### src/rtl/fetch_stage.sv
// Instruction fetch stage: owns the fetch pc, reads imem combinationally, and queues {pc, instr} pairs for decode.
// Latency: a word fetched at edge N shows on out_* in cycle N+1. After a redirect at N, the target is valid in N+2.
// Backpressure: out_valid/out_ready handshake. When the FIFO is full, fetch stalls and fetch_pc/imem_address hold.
//
// Ports:
//   clock, reset                  single clock, synchronous active-high reset
//   imem_address/imem_data        fetch address out, instruction word back in the same cycle
//   imem_read_write               always 0, this port only reads
//   redirect_valid/redirect_pc    flush and restart request from execute, single-cycle pulse
//   out_valid/out_ready           head-of-FIFO handshake to decode
//   out_pc/out_instr              contents of the FIFO head
//   fault                         sticky misaligned-redirect flag
// Optional feature macro: FETCH_ALIGN_CHECK_EN.
//   Defined:   a misaligned redirect target raises fault and halts fetch until reset.
//   Undefined: the low two bits of the target are dropped and fault stays 0.

module fetch_stage #(
    parameter logic [31:0] RESET_PC   = 32'h0100_0000,
    parameter int          FIFO_DEPTH = 2
) (
    input  logic        clock,
    input  logic        reset,
    output logic [31:0] imem_address,
    input  logic [31:0] imem_data,
    output logic        imem_read_write,
    input  logic        redirect_valid,
    input  logic [31:0] redirect_pc,
    output logic        out_valid,
    input  logic        out_ready,
    output logic [31:0] out_pc,
    output logic [31:0] out_instr,
    output logic        fault
);

    localparam int PW = $clog2(FIFO_DEPTH);
    localparam int CW = PW + 1;
    localparam logic [CW-1:0] FULL_CNT = CW'(FIFO_DEPTH);

    logic [31:0]   fetch_pc_q, fetch_pc_d;
    logic [63:0]   mem_q [FIFO_DEPTH];
    logic [63:0]   mem_d [FIFO_DEPTH];
    logic [PW-1:0] rd_ptr_q, rd_ptr_d;
    logic [PW-1:0] wr_ptr_q, wr_ptr_d;
    logic [CW-1:0] count_q, count_d;
    logic          halted;
    logic          push;
    logic          pop;

`ifdef FETCH_ALIGN_CHECK_EN
    logic fault_q, fault_d;
    logic halted_q, halted_d;

    assign halted = halted_q;
    assign fault  = fault_q;
`else
    // Without the check, the low target bits are dropped, so they have no other reader.
    logic unused_redirect_lsb;

    assign unused_redirect_lsb = ^redirect_pc[1:0];
    assign halted = 1'b0;
    assign fault  = 1'b0;
`endif

    assign imem_address    = fetch_pc_q;
    assign imem_read_write = 1'b0;
    assign out_valid       = (count_q != '0);
    assign out_pc          = mem_q[rd_ptr_q][63:32];
    assign out_instr       = mem_q[rd_ptr_q][31:0];

    // Fullness is sampled from count_q, so a pop in the same cycle does not
    // free a slot for this cycle's push.
    assign pop  = out_valid & out_ready;
    assign push = ~redirect_valid & (count_q != FULL_CNT) & ~halted;

    always_comb begin
        fetch_pc_d = fetch_pc_q;
        mem_d      = mem_q;
        rd_ptr_d   = rd_ptr_q;
        wr_ptr_d   = wr_ptr_q;
        count_d    = count_q;
`ifdef FETCH_ALIGN_CHECK_EN
        fault_d    = fault_q;
        halted_d   = halted_q;
`endif

        if (redirect_valid) begin
            // A flush discards this cycle's push and pop. Decode squashes any
            // handshake that completes alongside the redirect.
            rd_ptr_d = '0;
            wr_ptr_d = '0;
            count_d  = '0;
`ifdef FETCH_ALIGN_CHECK_EN
            fetch_pc_d = redirect_pc;
            if (redirect_pc[1:0] != 2'b00) begin
                fault_d  = 1'b1;
                halted_d = 1'b1;
            end
`else
            fetch_pc_d = {redirect_pc[31:2], 2'b00};
`endif
        end else begin
            if (push) begin
                mem_d[wr_ptr_q] = {fetch_pc_q, imem_data};
                wr_ptr_d        = wr_ptr_q + PW'(1);
                fetch_pc_d      = fetch_pc_q + 32'd4;
            end
            if (pop) begin
                rd_ptr_d = rd_ptr_q + PW'(1);
            end
            case ({push, pop})
                2'b10:   count_d = count_q + CW'(1);
                2'b01:   count_d = count_q - CW'(1);
                default: count_d = count_q;
            endcase
        end
    end

    always_ff @(posedge clock) begin
        if (reset) begin
            fetch_pc_q <= RESET_PC;
            rd_ptr_q   <= '0;
            wr_ptr_q   <= '0;
            count_q    <= '0;
            for (int i = 0; i < FIFO_DEPTH; i++) begin
                mem_q[i] <= '0;
            end
`ifdef FETCH_ALIGN_CHECK_EN
            fault_q  <= 1'b0;
            halted_q <= 1'b0;
`endif
        end else begin
            fetch_pc_q <= fetch_pc_d;
            rd_ptr_q   <= rd_ptr_d;
            wr_ptr_q   <= wr_ptr_d;
            count_q    <= count_d;
            for (int i = 0; i < FIFO_DEPTH; i++) begin
                mem_q[i] <= mem_d[i];
            end
`ifdef FETCH_ALIGN_CHECK_EN
            fault_q  <= fault_d;
            halted_q <= halted_d;
`endif
        end
    end

endmodule

### config.mk
export PLATFORM = ihp-sg13g2
export DESIGN_NAME = fetch_stage
export DESIGN_NICKNAME = d
export VERILOG_FILES = /design/src/rtl/fetch_stage.sv
export SDC_FILE = /design/constraint.sdc
export NUM_CORES = 1
export LEC_CHECK = 0
export ABC_AREA = 1
export BUFFER_PORTS_ARGS = -buffer_cell sg13g2_buf_2
export CORE_MARGIN = 20
export CORE_UTILIZATION = 45
export DETAILED_ROUTE_END_ITERATION = 7
export GPL_TIMING_DRIVEN = 0
export MAX_ROUTING_LAYER = Metal4
export PLACE_DENSITY = 0.69
export SLEW_MARGIN = 30
export SYNTH_ARGS = -nofsm -noshare
export SYNTH_HDL_FRONTEND = slang
export SYNTH_SLANG_ARGS = --single-unit
### constraint.sdc
create_clock -name clock -period 3.1 [get_ports clock]
set_clock_uncertainty 0.1 [all_clocks]
set_input_delay 0.31 -clock clock [delete_from_list [all_inputs] [get_ports clock]]
set_output_delay 0.31 -clock clock [all_outputs]
set_load 0.02 [all_outputs]
==> results.md, run 1 <==
- The area added between synthesis and finish is 35.01%.
- For this configuration, the core starts out at a cell density of a little under half.
- The gate count after technology mapping is 917.
- For this run, the top clock speed supported by timing is about 350 MHz.
- Pin placement for this block handled roughly 170 I/O pins.
- The design received a total of 0 well taps at floorplan.
- After routing, the total negative slack on setup checks comes to 0 ns.
- Summed over all cells, the static leakage comes to around 800 nW.
- In this run the number of H-tree levels came out at 5.
- The peak ir drop on the vdd network is just under 5 mV.
- The data arrival at the endpoint of the critical path is ~3.0 ns.
- After synthesis the cells add up to between 10000 and 15000 um2.
- Per report_power, the clock group accounts for 39.7% of the total.
- The die covers around 47000 um2.
- For this block, the routed nets add up to 36.20 mm of wire.
- With fillers left out, the area of the finished cells amounts to about 19000 um2.
- After synthesis, the cell types taking the most area are dfrbpq_1, o21ai_1, a21oi_1.
- Of the total power, the share spent switching nets is a little under a fifth.
- The count of endpoints failing hold in the final timing report is 0.
- The via count of the first global-routing pass is 7914.
- The remaining design rule violation count is 0.
- The tool flagged a number of max-cap violations equal to 0.
- The count of cells resized by post-cts repair is 0.
- In this run the mean area of a mapped cell was roughly 15 um2.
- Summed over all nets, wire length on Metal3 after detailed routing comes to approximately 16 mm.
- The largest net degree at the start of global routing is 17.
- STA puts the critical path data required time at 3.24 ns.
- The initial antenna violation count is 0.
- The sequential power share is between 50 and 60%.
- The worst hold path belongs to the class input port to flip-flop.
- The total power divided by cell area is 298.0 nW/um2.
- The portion of total power attributed to combinational logic is roughly 7.8%.
- The worst setup path is launched from a flip-flop.
- The final net count is 1439.
- The critical path contains buffers and inverters numbering 3 combined.
- The number of synthesized register bits is 158.
- The average vias per placed instance is around 5.4.
- The count of distinct cell types in the synthesized netlist is 21.
- The flow ran to the end, but the final reports show violations.
- The detailed router finished its first iteration with roughly 370 violations.
- The via count of the routed design is between 7000 and 8000.
- The total inserted antenna cells is 0.
- The fill cell instance count of the final layout is approximately 1600.
- The maximum number of buffers from clock root to sink is 3.
- Across every metal layer, demand over resource in global routing totals roughly 14%.
- The wire length of the first global-routing pass is 54.28 mm.
- The endpoint kind of the worst setup timing path is a flip-flop.
- For this run the aggregate overflow at the end of global routing stands at 0.
- For this design the total switching power over the nets is between 0.001 and 0.0015 W.
- The most frequent cell after synthesis is o21ai_1.
- The number of clock sinks seen by CTS is between 150 and 200.
- The maximum net fanout on the critical path is 6.
- Setup repair after global routing left no endpoint under its margin.
- The congestion estimate from routability-driven global placement came to ~0.67.
- The clock latency on the worst-skew pair is ~0.37 ns.
- The clock tree from TritonCTS is built.
- The main flop type after synthesis is dfrbpq_1.
- Summed over all instances, the cell type with the most area after synthesis is dfrbpq_1.
- The slew at the pin with the worst max-slew slack is 0.2963 ns.
- The cell at the root of the clock tree is buf_8.
- The critical path is of the flip-flop to flip-flop type.
- The final-report max-slew violation count came to 0.
- The floorplan has 45 rows.
- Input and output buffers added on the ports amount to between 150 and 200.
- For this design, the slowest cell found on the critical path is dfrbpq_1.
- The kind of cell adding the most delay to the critical path is simple AND/OR/NAND/NOR gates.
- Subtracting the final worst setup slack from the clock period gives ~2.8 ns.
- The count of final setup violators is 0.
- For this run, the slowest stage of the critical path takes approximately 0.27 ns.
- The Metal2 routed wirelength after detailed routing is around 19 mm.
- The fraction of post-synthesis cell area in the top cell type by area is between 50 and 60%.
- The Metal4 layer wire length in the routed design is about 1.0 mm.
- The total placed instance area is 16960 um2.
- The floorplan core area is between 20000 and 30000 um2.
- Counting the buffers created by CTS gives 49.
- After detailed routing, the average wire length per cell comes to approximately 26 um.
- The commonest cells after synthesis are o21ai_1, dfrbpq_1, a21oi_1.
- The internal portion of the total power is 0.004580 W.
- Of the cells placed in the final design, the portion with a size suffix greater than 1 is between 15 and 20%.
- The first-pass iteration count of the detailed router is 4.
- The count of antenna-violating nets left after detailed routing is 0.
- The max-fanout violation count was 1.
- The die extent in x is 215.8 um.
- The headroom to the max-slew limit is 88.18%.
- The final worst-path cycle share is between 90% and 100%.
- The checks that failed: max-fanout violations.
- The signal on the critical path passes through nand3_1 > buf_4 > nor3_2 > nand4_1 > buf_2 > nor3_2 > nand4_1 > nor3_2 > nand4_1 > buf_2 > nor3_2 > nand4_1 > nor3_2 > nand2_1 > nand2_1 > nand3_1 > a21oi_2.
- The post-DP HPWL is around 28 mm.
- The clock input transition at the sequential cells of the worst setup and hold paths is approximately 0.030 ns.
- In this design, the critical path's most frequently occurring cell is nor3_2.
- After synthesis, flip-flops and latches occupy between 50 and 60% of the total area.
- The vertical die dimension is ~220 um.
- The number of warnings printed during yosys synthesis is 1.
==> what timing repair did <==
item                                    in CTS  in global routing
hold buffers                                12                  3
endpoints found under the hold margin       12                  3
setup buffers                                0                  6
endpoints found under the setup margin       0                  7
==> final timing paths <==
kind	cells after the start	end	startpoint	slack, ns
setup / recovery	17	imem_address[28]	imem_address[3]	0.27
hold / removal	3	mem_q[15]	imem_data[15]	0.02
setup reg to reg	17	imem_address[28]	imem_address[3]	0.27
hold reg to reg	2	mem_q[86]	mem_q[86]	0.19
==> per-layer routing <==
| metal | vias up | track usage (%) | part of all wire [%] |
|---|---|---|---|
| Metal1 | 3929 | - | - |
| Metal3 | 154 | 16.92 | 45 |
| Metal2 | 3303 | 25.22 | 52 |
| Metal4 | 0 | 0 | 2.9 |
| Metal5 | - | - | 0 |
==> power groups by stage <==
stage | clock [W] | combinational, W | sequential [W]
after floorplan | 0 | 0.000228 | 0.00296
after global placement | 0 | 0.000398 | 0.00296
after detailed placement | 0 | 0.000424 | 0.00296
after CTS | 0.00223 | 0.000436 | 0.00294
after global routing | 0.00233 | 0.000487 | 0.00294
final | 0.00222 | 0.000439 | 0.00294
==> metrics by stage <==
stage,setup WS [ns],power (W),hold slack [ns],util (%),cells
final,0.2709,0.005596,0.02083,63.01,1371
after global routing,0.02517,0.005764,0.0008542,63.01,1371
after CTS,0.08131,0.005609,0.0008183,62.67,1362
after detailed placement,0.1191,0.003384,0.1850,56.93,1299
after global placement,0.2120,0.003355,0.1808,55.37,1235
after floorplan,0.6531,0.003186,0.1715,-,1079
==> layout make-up <==
class                           instances  area (um2)  area share, %
Timing Repair Buffer                  241        2179          11.60
Multi-Input combinational cell        540        4823          25.68
Inverter                              142       772.9          4.116
Clock inverter                          2       10.89        0.05797
Buffer                                 75       558.8          2.976
Sequential cell                       158        7740          41.22
Clock buffer                           49        1504          8.010
Tie cell                              164        1190          6.338
==> layout by cell type (no fill, tap or decap), types with 15 or more instances in the layout <==
master	instances
dlygate4sd3_1	15
a21oi_1	154
a22oi_1	26
o21ai_1	190
inv_1	144
buf_8	33
nand2_1	102
buf_2	158
buf_1	140
dfrbpq_1	158
buf_16	16
tiehi	158
nand3_1	32
==> logic make-up (layout without fill, tap and decap cells) <==
kind of cell           after synthesis  after routing  synth area share, %
XOR/XNOR                             4              4               0.4175
AND/OR/NAND/NOR                    163            163                9.471
flip-flops                         158            158                55.65
AO/OA/AOI/OAI                      373            373                24.78
buffers and inverters              217            509                9.575
other                                2            164               0.1044
==> flip-flops by register name (all words and copies together), names as in the netlist <==
register / flops
imem_address: 30
count_q: 2
mem_q: 124
wr_ptr_q: 1
rd_ptr_q: 1
==> tightest hold or removal path: stages <==
cell,delay (ns)
buf_2,0.06
inv_1,0.03
a21oi_1,0.05
No activity file was read; power rests on OpenSTA's default activity.
==> run 2, diff against run 1 <==
- PLACE_DENSITY: 0.69 -> 0.76
==> results.md, run 2 (synthesis results as in run 1) <==
- The tapcell count is 0 (unchanged).
- The count of antenna-violating nets left after detailed routing is 0 (unchanged).
- The worst setup path is captured at a flip-flop.
- The startpoint type of the worst setup path is a flip-flop.
- The slew at the pin with the worst max-slew slack came to 0.2963 ns (+0.00004673 ns).
- The vertical die dimension is 215.8 um (unchanged).
- The die area is 46570 um2 (unchanged).
- The class of the tightest hold or removal check is input port to flip-flop.
- The remaining design rule violation count is 0 (unchanged).
- The initial antenna violation count was 0 (unchanged).
- The number of H-tree branching levels was 5 (unchanged).
- The flow ran to the end, but the final reports show violations.
- The commonest non-fill, non-tap cell in the layout is o21ai_1.
- The Metal2 routed wirelength after detailed routing came to 19.35 mm (+2.8%).
- The detailed-route wire length per cell was 26.74 um (+1.2%).
- The area growth from synthesis to layout is 35.38%.
- The top cell types in the final layout, fill and taps aside, are o21ai_1, dfrbpq_1, tiehi, buf_2, a21oi_1.
- The number of instances in the placed design is 1299 (unchanged).
- The average vias per placed instance is 5.456 (+1.3%).
- The number of clock sinks seen by CTS is 158 (unchanged).
- The first-pass iteration count of the detailed router is 5 (+1).
- The wire length reported by the detailed router was 36.74 mm (+1.5%).
- The wire length of the first global-routing pass is 55.26 mm (+1.8%).
- The final worst-path cycle share was 93.43% (+2.2 points).
- The clock input transition at the sequential cells of the worst setup and hold paths is 0.03 ns (about the same).
- The register-to-register path setup slack came to 0.20 ns (-0.07 ns).
- The number of top-level pins is 167 (unchanged).
- The floorplan core area is 29800 um2 (unchanged).
- The total power divided by cell area came to 297.9 nW/um2 (about the same).
- The final critical path time including I/O delays and setup is 2.896 ns (+0.06718 ns).
- The leakage power figure came to 786.7 nW (-0.44%).
- The post-DP HPWL came to 28.60 mm (+1.1%).
- The number of maximum-capacitance violations is 0 (unchanged).
- The peak ir drop on the vdd network is 6.715 mV (+35%).
- The data arrival at the endpoint of the critical path is 3.03 ns (+0.06 ns).
- The maximum number of buffers from clock root to sink was 3 (unchanged).
- The count of endpoints failing hold in the final timing report was 0 (unchanged).
- The kind of critical path is flip-flop to flip-flop.
- The sum of Metal3 wire segment lengths after detailed routing is 16.16 mm (-1.1%).
- The via count of the first global-routing pass is 7890 (-0.30%).
- The Metal4 layer wire length in the routed design is 1.225 mm (+17%).
- The die extent in x is 215.8 um (unchanged).
- The max-fanout violation count is 1 (unchanged).
- The via count of the routed design is 7496 (+1.5%).
- In this run the clock root is driven by a buf_8.
- The end of the worst hold path is mem_q[18].
- The final-report max-slew violation count came to 0 (unchanged).
- The worst reg2reg path startpoint is imem_address[3].
- The final weighted congestion in routability-driven placement is 0.6757 (+1.4%).
- The number of cells on the worst reg-to-reg path came to 16 (-1).
- The floorplan row count is 45 (unchanged).
- The checks that failed: max-fanout violations.
- The maximum net fanout on the critical path is 6 (unchanged).
- The combined global-route utilization of all metal layers is 14.60% (+0.31 points).
- The initial core utilization is 46.67% (unchanged).
- The post-route setup TNS is 0 ns (unchanged).
- The headroom to the max-slew limit is 88.18% (about the same).
- The largest net degree at the start of global routing came to 17 (unchanged).
- The layout cell share with drive strength beyond 1 is 15.65% (-0.11 points).
- The destination of the worst register-to-register timing path is imem_address[29].
- The number of buffers created by CTS is 49 (unchanged).
- The starting DRC count in detailed routing came to 455 (+25%).
- The clock latency on the worst-skew pair came to 0.37 ns (about the same).
- TritonCTS built the clock tree.
- The residual overflow from global routing is 0 (unchanged).
- Setup repair after global routing left no endpoint under its margin.
- The final net count came to 1442 (+0.21%).
- The data required time at the worst endpoint is 3.23 ns (about the same).
- The total inserted antenna cells was 0 (unchanged).
- The number of flip-flops in the largest register is 124 (unchanged).
- The final cell count without fillers is 1374 (+0.22%).
- The count of final setup violators is 0 (unchanged).
- In this run the most critical hold path is launched from imem_data[18].
- The hold path depth is 3 (unchanged).
- The count of input and output buffers is 156 (unchanged).
- The fmax came to 345.3 MHz (-2.3%).
- Counting flops per register, the top entry is mem_q.
[run 2: cell types whose count changed in the layout (fill, tap and decap cells not counted), sizes merged]
cell / delta
buf: -1
dlygate4sd3: +4
[run 2: final cells by class]
type | instances | area, um2
plain buffers | 75 | 558.8
inverters | 142 | 772.9
fillers | 1610 | 10970
flip-flops and latches | 158 | 7740
clock inverters | 2 | 10.89
multi-input cells | 540 | 4823
clock buffers | 49 | 1504
tie cells | 164 | 1190
repair buffers | 244 | 2230
[run 2: per-stage QoR]
step	setup WS [ns]	utilization, %	cell area (um2)	total power [W]	hold WS [ns]
after CTS	0.08116	63.05	18790	0.005616	0.002170
final	0.2038	63.18	18830	0.005610	0.01965
after floorplan	0.6531	-	15080	0.003186	0.1715
after global placement	0.2448	55.37	16500	0.003352	0.1814
after global routing	0.02138	63.18	18830	0.005771	0.00003753
after detailed placement	0.1158	56.93	16960	0.003383	0.1838
[run 2: worst max-delay path by stage]
stage / start / endpoint / slack (ns) / cells past startpoint
6_report: imem_address[3] / imem_address[29] / 0.20 / 16
5_1_grt: imem_address[3] / imem_address[28] / 0.02 / 16
3_5_place_dp: imem_address[3] / imem_address[28] / 0.12 / 14
3_3_place_gp: imem_address[3] / imem_address[28] / 0.24 / 14
4_1_cts: imem_address[3] / imem_address[29] / 0.08 / 14
2_1_floorplan: imem_address[3] / imem_address[28] / 0.65 / 14
[run 2: where the power goes]
part / switching (W) / internal (W)
clock network: 0.000697 / 0.00153
logic: 0.000288 / 0.000156
registers: 0.0000414 / 0.00290
total: 0.00103 / 0.00458
[run 2: timing repair]
item	4_1_cts	5_1_grt
gates resized for setup	0	0
endpoints found under the hold margin	19	0
setup buffers	0	5
hold buffers	19	0
endpoints found under the setup margin	0	6
[run 2: routing by layer]
metal / part of all wire (%) / global-route usage (%)
Metal2: 53 / 26.07
Metal3: 44 / 16.67
Metal4: 3.3 / 0.4884
Metal5: 0 / -
[run 2: critical path, stage by stage, from the launching register on]
cell and delay, ns:
dfrbpq_1 0.27, nand3_1 0.25, nor3_2 0.16, nand4_1 0.13, buf_2 0.13, nor3_2 0.12, nand4_1 0.14, buf_2 0.13
nor3_2 0.12, nand4_1 0.22, nor3_2 0.18, nand4_1 0.25, nor3_2 0.22, nand2_1 0.11, nand2_1 0.05, nand3_1 0.09
a21oi_1 0.09
==> run 3, diff against run 2 <==
- ABC_AREA: 1 -> 0
- PLACE_DENSITY: 0.76 -> 0.75
==> results.md, run 3 <==
- The via count of the first global-routing pass is 7362 (-6.7%).
- Counting instances in the post-synthesis netlist gives the leading cell types as nand2_1, dfrbpq_1, a21oi_1.
- The number of synthesized register bits was 158 (unchanged).
- The post-route setup TNS was 0 ns (unchanged).
- The final weighted congestion in routability-driven placement came to 0.6798 (+0.61%).
- The number of H-tree branching levels came to 5 (unchanged).
- The clock input transition at the sequential cells of the worst setup and hold paths is 0.03 ns (about the same).
- The worst path setup slack after routing is 0.9452 ns (+0.7414 ns).
- Setup repair after global routing left no endpoint under its margin.
- The minimum hold slack is 0.01900 ns (-0.0006474 ns).
- The count of distinct cell types in the synthesized netlist is 35 (+67%).
- The number of warnings printed during yosys synthesis is 1 (unchanged).
- The post-CTS repair timing setup buffer count is 0 (unchanged).
- The flow ran to the end, but the final reports show violations.
- The worst register-to-register path ends at mem_q[52].
- The endpoint kind of the worst setup timing path is a primary output.
- The headroom to the max-slew limit came to 85.23% (-2.9 points).
- The initial antenna violation count came to 0 (unchanged).
- TritonCTS built the clock tree.
- The starting DRC count in detailed routing is 339 (-25%).
- The count of input and output buffers came to 156 (unchanged).
- The number of clock sinks seen by CTS is 158 (unchanged).
- The number of buffers created by CTS was 49 (unchanged).
- The wire length of the first global-routing pass is 52.36 mm (-5.3%).
- The critical-path cell with the highest stage delay is buf_1.
- The number of flip-flops in the largest register is 124 (unchanged).
- The biggest area contributor in the post-synthesis netlist is dfrbpq_1.
- The count of endpoints failing hold in the final timing report is 0 (unchanged).
- The final critical path time including I/O delays and setup was 2.155 ns (-0.7414 ns).
- The die extent in x is 219.2 um (+1.6%).
- The total power divided by cell area is 286.9 nW/um2 (-3.7%).
- The layout cell share with drive strength beyond 1 came to 16.86% (+1.2 points).
- The post-place setup slack was 1.271 ns (+1.155 ns).
- The floorplan row count is 46 (+2.2%).
- Relative to the synthesized area, the layout overhead comes to 33.82%.
- The number of maximum-capacitance violations is 0 (unchanged).
- The fraction of post-synthesis cell area in the top cell type by area is 53.56% (-2.1 points).
- The average vias per placed instance is 5.392 (-1.2%).
- The number of top-level pins is 167 (unchanged).
- The class of the tightest hold or removal check is input port to flip-flop.
- The cell at the root of the clock tree is buf_8.
- The count of antenna-violating nets left after detailed routing is 0 (unchanged).
- The first-pass iteration count of the detailed router is 4 (-1).
- The Metal2 routed wirelength after detailed routing is 18.07 mm (-6.6%).
- The wire length reported by the detailed router is 35.07 mm (-4.5%).
- The number of cells on the worst reg-to-reg path was 10 (-6).
- The leakage power figure is 854.9 nW (+8.7%).
- The commonest non-fill, non-tap cell in the layout is nand2_1.
- The critical path ends at out_pc[12].
- The post-DP HPWL is 26.92 mm (-5.9%).
- The final worst-path cycle share came to 69.51% (-24 points).
- The register with the most flip-flops in the final layout is mem_q.
- The cell with the most instances on the worst path is buf_1.
- The most critical setup path has its startpoint at rd_ptr_q.
- The via count of the routed design is 7101 (-5.3%).
- In this run the critical register-to-register path is launched from count_q[1].
- The initial core utilization came to 46.42% (-0.25 points).
- The die area is 48050 um2 (+3.2%).
- The main flop type after synthesis is dfrbpq_1.
- The count of final setup violators was 0 (unchanged).
- Leaving out fill and tap cells, the most frequent cells in the layout are nand2_1, dfrbpq_1, tiehi, buf_2, a21oi_1.
- The final net count is 1385 (-4.0%).
- The fmax is 464.1 MHz (+34%).
- The remaining design rule violation count is 0 (unchanged).
- The post-route core utilization is 62.12% (-1.1 points).
- The largest net degree at the start of global routing is 17 (unchanged).
- The vertical die dimension is 219.2 um (+1.6%).
- The post-route total power is 0.005548 W (-1.1%).
- The share of synthesized area occupied by flip-flops and latches is 53.56% (-2.1 points).
- The sum of Metal3 wire segment lengths after detailed routing is 15.67 mm (-3.1%).
- Ranked by total cell area, the synthesized netlist is headed by dfrbpq_1, nand2_1, a21oi_1.
- The critical path goes through buf_1 > buf_1 > buf_1 > buf_1 > mux2_1 > buf_2.
- The detailed-route wire length per cell is 26.63 um (-0.39%).
- The startpoint type of the worst setup path is a flip-flop.
- The slew at the pin with the worst max-slew slack is 0.3702 ns (+0.07392 ns).
- The combined global-route utilization of all metal layers is 13.37% (-1.2 points).
- The gate count after technology mapping is 869 (-5.2%).
- The data arrival at the endpoint of the critical path is 1.74 ns (-1.29 ns).
- The total inserted antenna cells was 0 (unchanged).
- The maximum number of buffers from clock root to sink came to 3 (unchanged).
- The tapcell count is 0 (unchanged).
- The maximum net fanout on the critical path is 8 (+2).
- The final-report max-slew violation count is 0 (unchanged).
- The worst stage delay on the critical path came to 0.29 ns (+0.02 ns).
- The kind of critical path is flip-flop to primary output.
- The checks that failed: max-fanout violations.
- The residual overflow from global routing is 0 (unchanged).
- The max-fanout violation count is 1 (unchanged).
- The floorplan core area came to 31130 um2 (+4.5%).
- The peak ir drop on the vdd network is 5.166 mV (-23%).
- The netlist area before placement is 14450 um2 (+3.9%).
- The Metal4 layer wire length in the routed design is 1.336 mm (+9.1%).
- The clock latency on the worst-skew pair is 0.37 ns (about the same).
- The post-synthesis area per instance is 16.63 um2 (+9.6%).
- The most common cell in the synthesized netlist is nand2_1.
- The register-to-register path setup slack came to 1.28 ns (+1.08 ns).
- The data required time at the worst endpoint is 2.69 ns (-0.54 ns).
-- run 3: changes by cell type after synthesis, sizes merged, moves of 8 or more --
cell	previous run	this run
nand4	5	13
nand3	32	12
nor4	0	8
a22oi	26	1
nand2	102	273
o21ai	190	18
xor2	1	14
inv	142	10
mux2	0	65
and2	0	10
a21oi	155	144
-- run 3: what timing repair did --
item	in CTS	in global routing
endpoints found under the hold margin	18	13
hold buffers	13	10
gates resized for setup	0	0
-- run 3: worst min-delay path by stage --
stage	from	endpoint	slack [ns]	depth (start not counted)
after floorplan	mem_q[64]	mem_q[64]	0.18	2
after global placement	mem_q[93]	mem_q[93]	0.19	2
after detailed placement	mem_q[77]	mem_q[77]	0.19	2
after CTS	redirect_pc[12]	imem_address[12]	0.0003	3
after global routing	imem_data[18]	mem_q[18]	0.0008	3
final	imem_data[3]	mem_q[67]	0.02	3
-- run 3: layer usage --
metal	GRT usage [%]	share of wire [%]
Metal5	-	0
Metal3	15.52	45
Metal4	0.3398	3.8
Metal2	23.65	52
-- run 3: cell type report --
type	count	area, um2
clock buffer	49	1504
timing repair buffer	235	2197
fill	1613	11790
buffer	80	718.5
multi-input combinational	619	5919
tie	164	1190
inverter	10	59.88
sequential	158	7740
clock inverter	2	10.89
-- run 3: power breakdown --
| part | internal (W) | switching [W] | total [W] |
|---|---|---|---|
| Sequential | 0.00286 | 0.0000393 | 0.00290 |
| Combinational | 0.000171 | 0.000251 | 0.000422 |
| Clock | 0.00153 | 0.000691 | 0.00222 |
| Total | 0.00457 | 0.000982 | 0.00555 |
-- run 3: cell families after synthesis --
group	after synthesis	share of synthesized area (%)
flops	158	53.56
other cells	2	0.1004
mux	65	8.161
buf+inv	90	5.386
xor+xnor	24	2.411
simple gates	366	20.01
compound gates	164	10.37
-- run 3: through the flow --
step / instance area, um2 / instances
2_1_floorplan: 15630 / 1031
5_1_grt: 19340 / 1317
6_report: 19340 / 1317
4_1_cts: 19180 / 1307
3_5_place_dp: 17450 / 1243
3_3_place_gp: 17040 / 1187
-- run 3: worst max-delay path: cells and delay by family (launching register included) --
kind | cells | cell delay, ns
muxes | 1 | 0.25
DFF | 1 | 0.17
buffers and inverters | 5 | 0.97
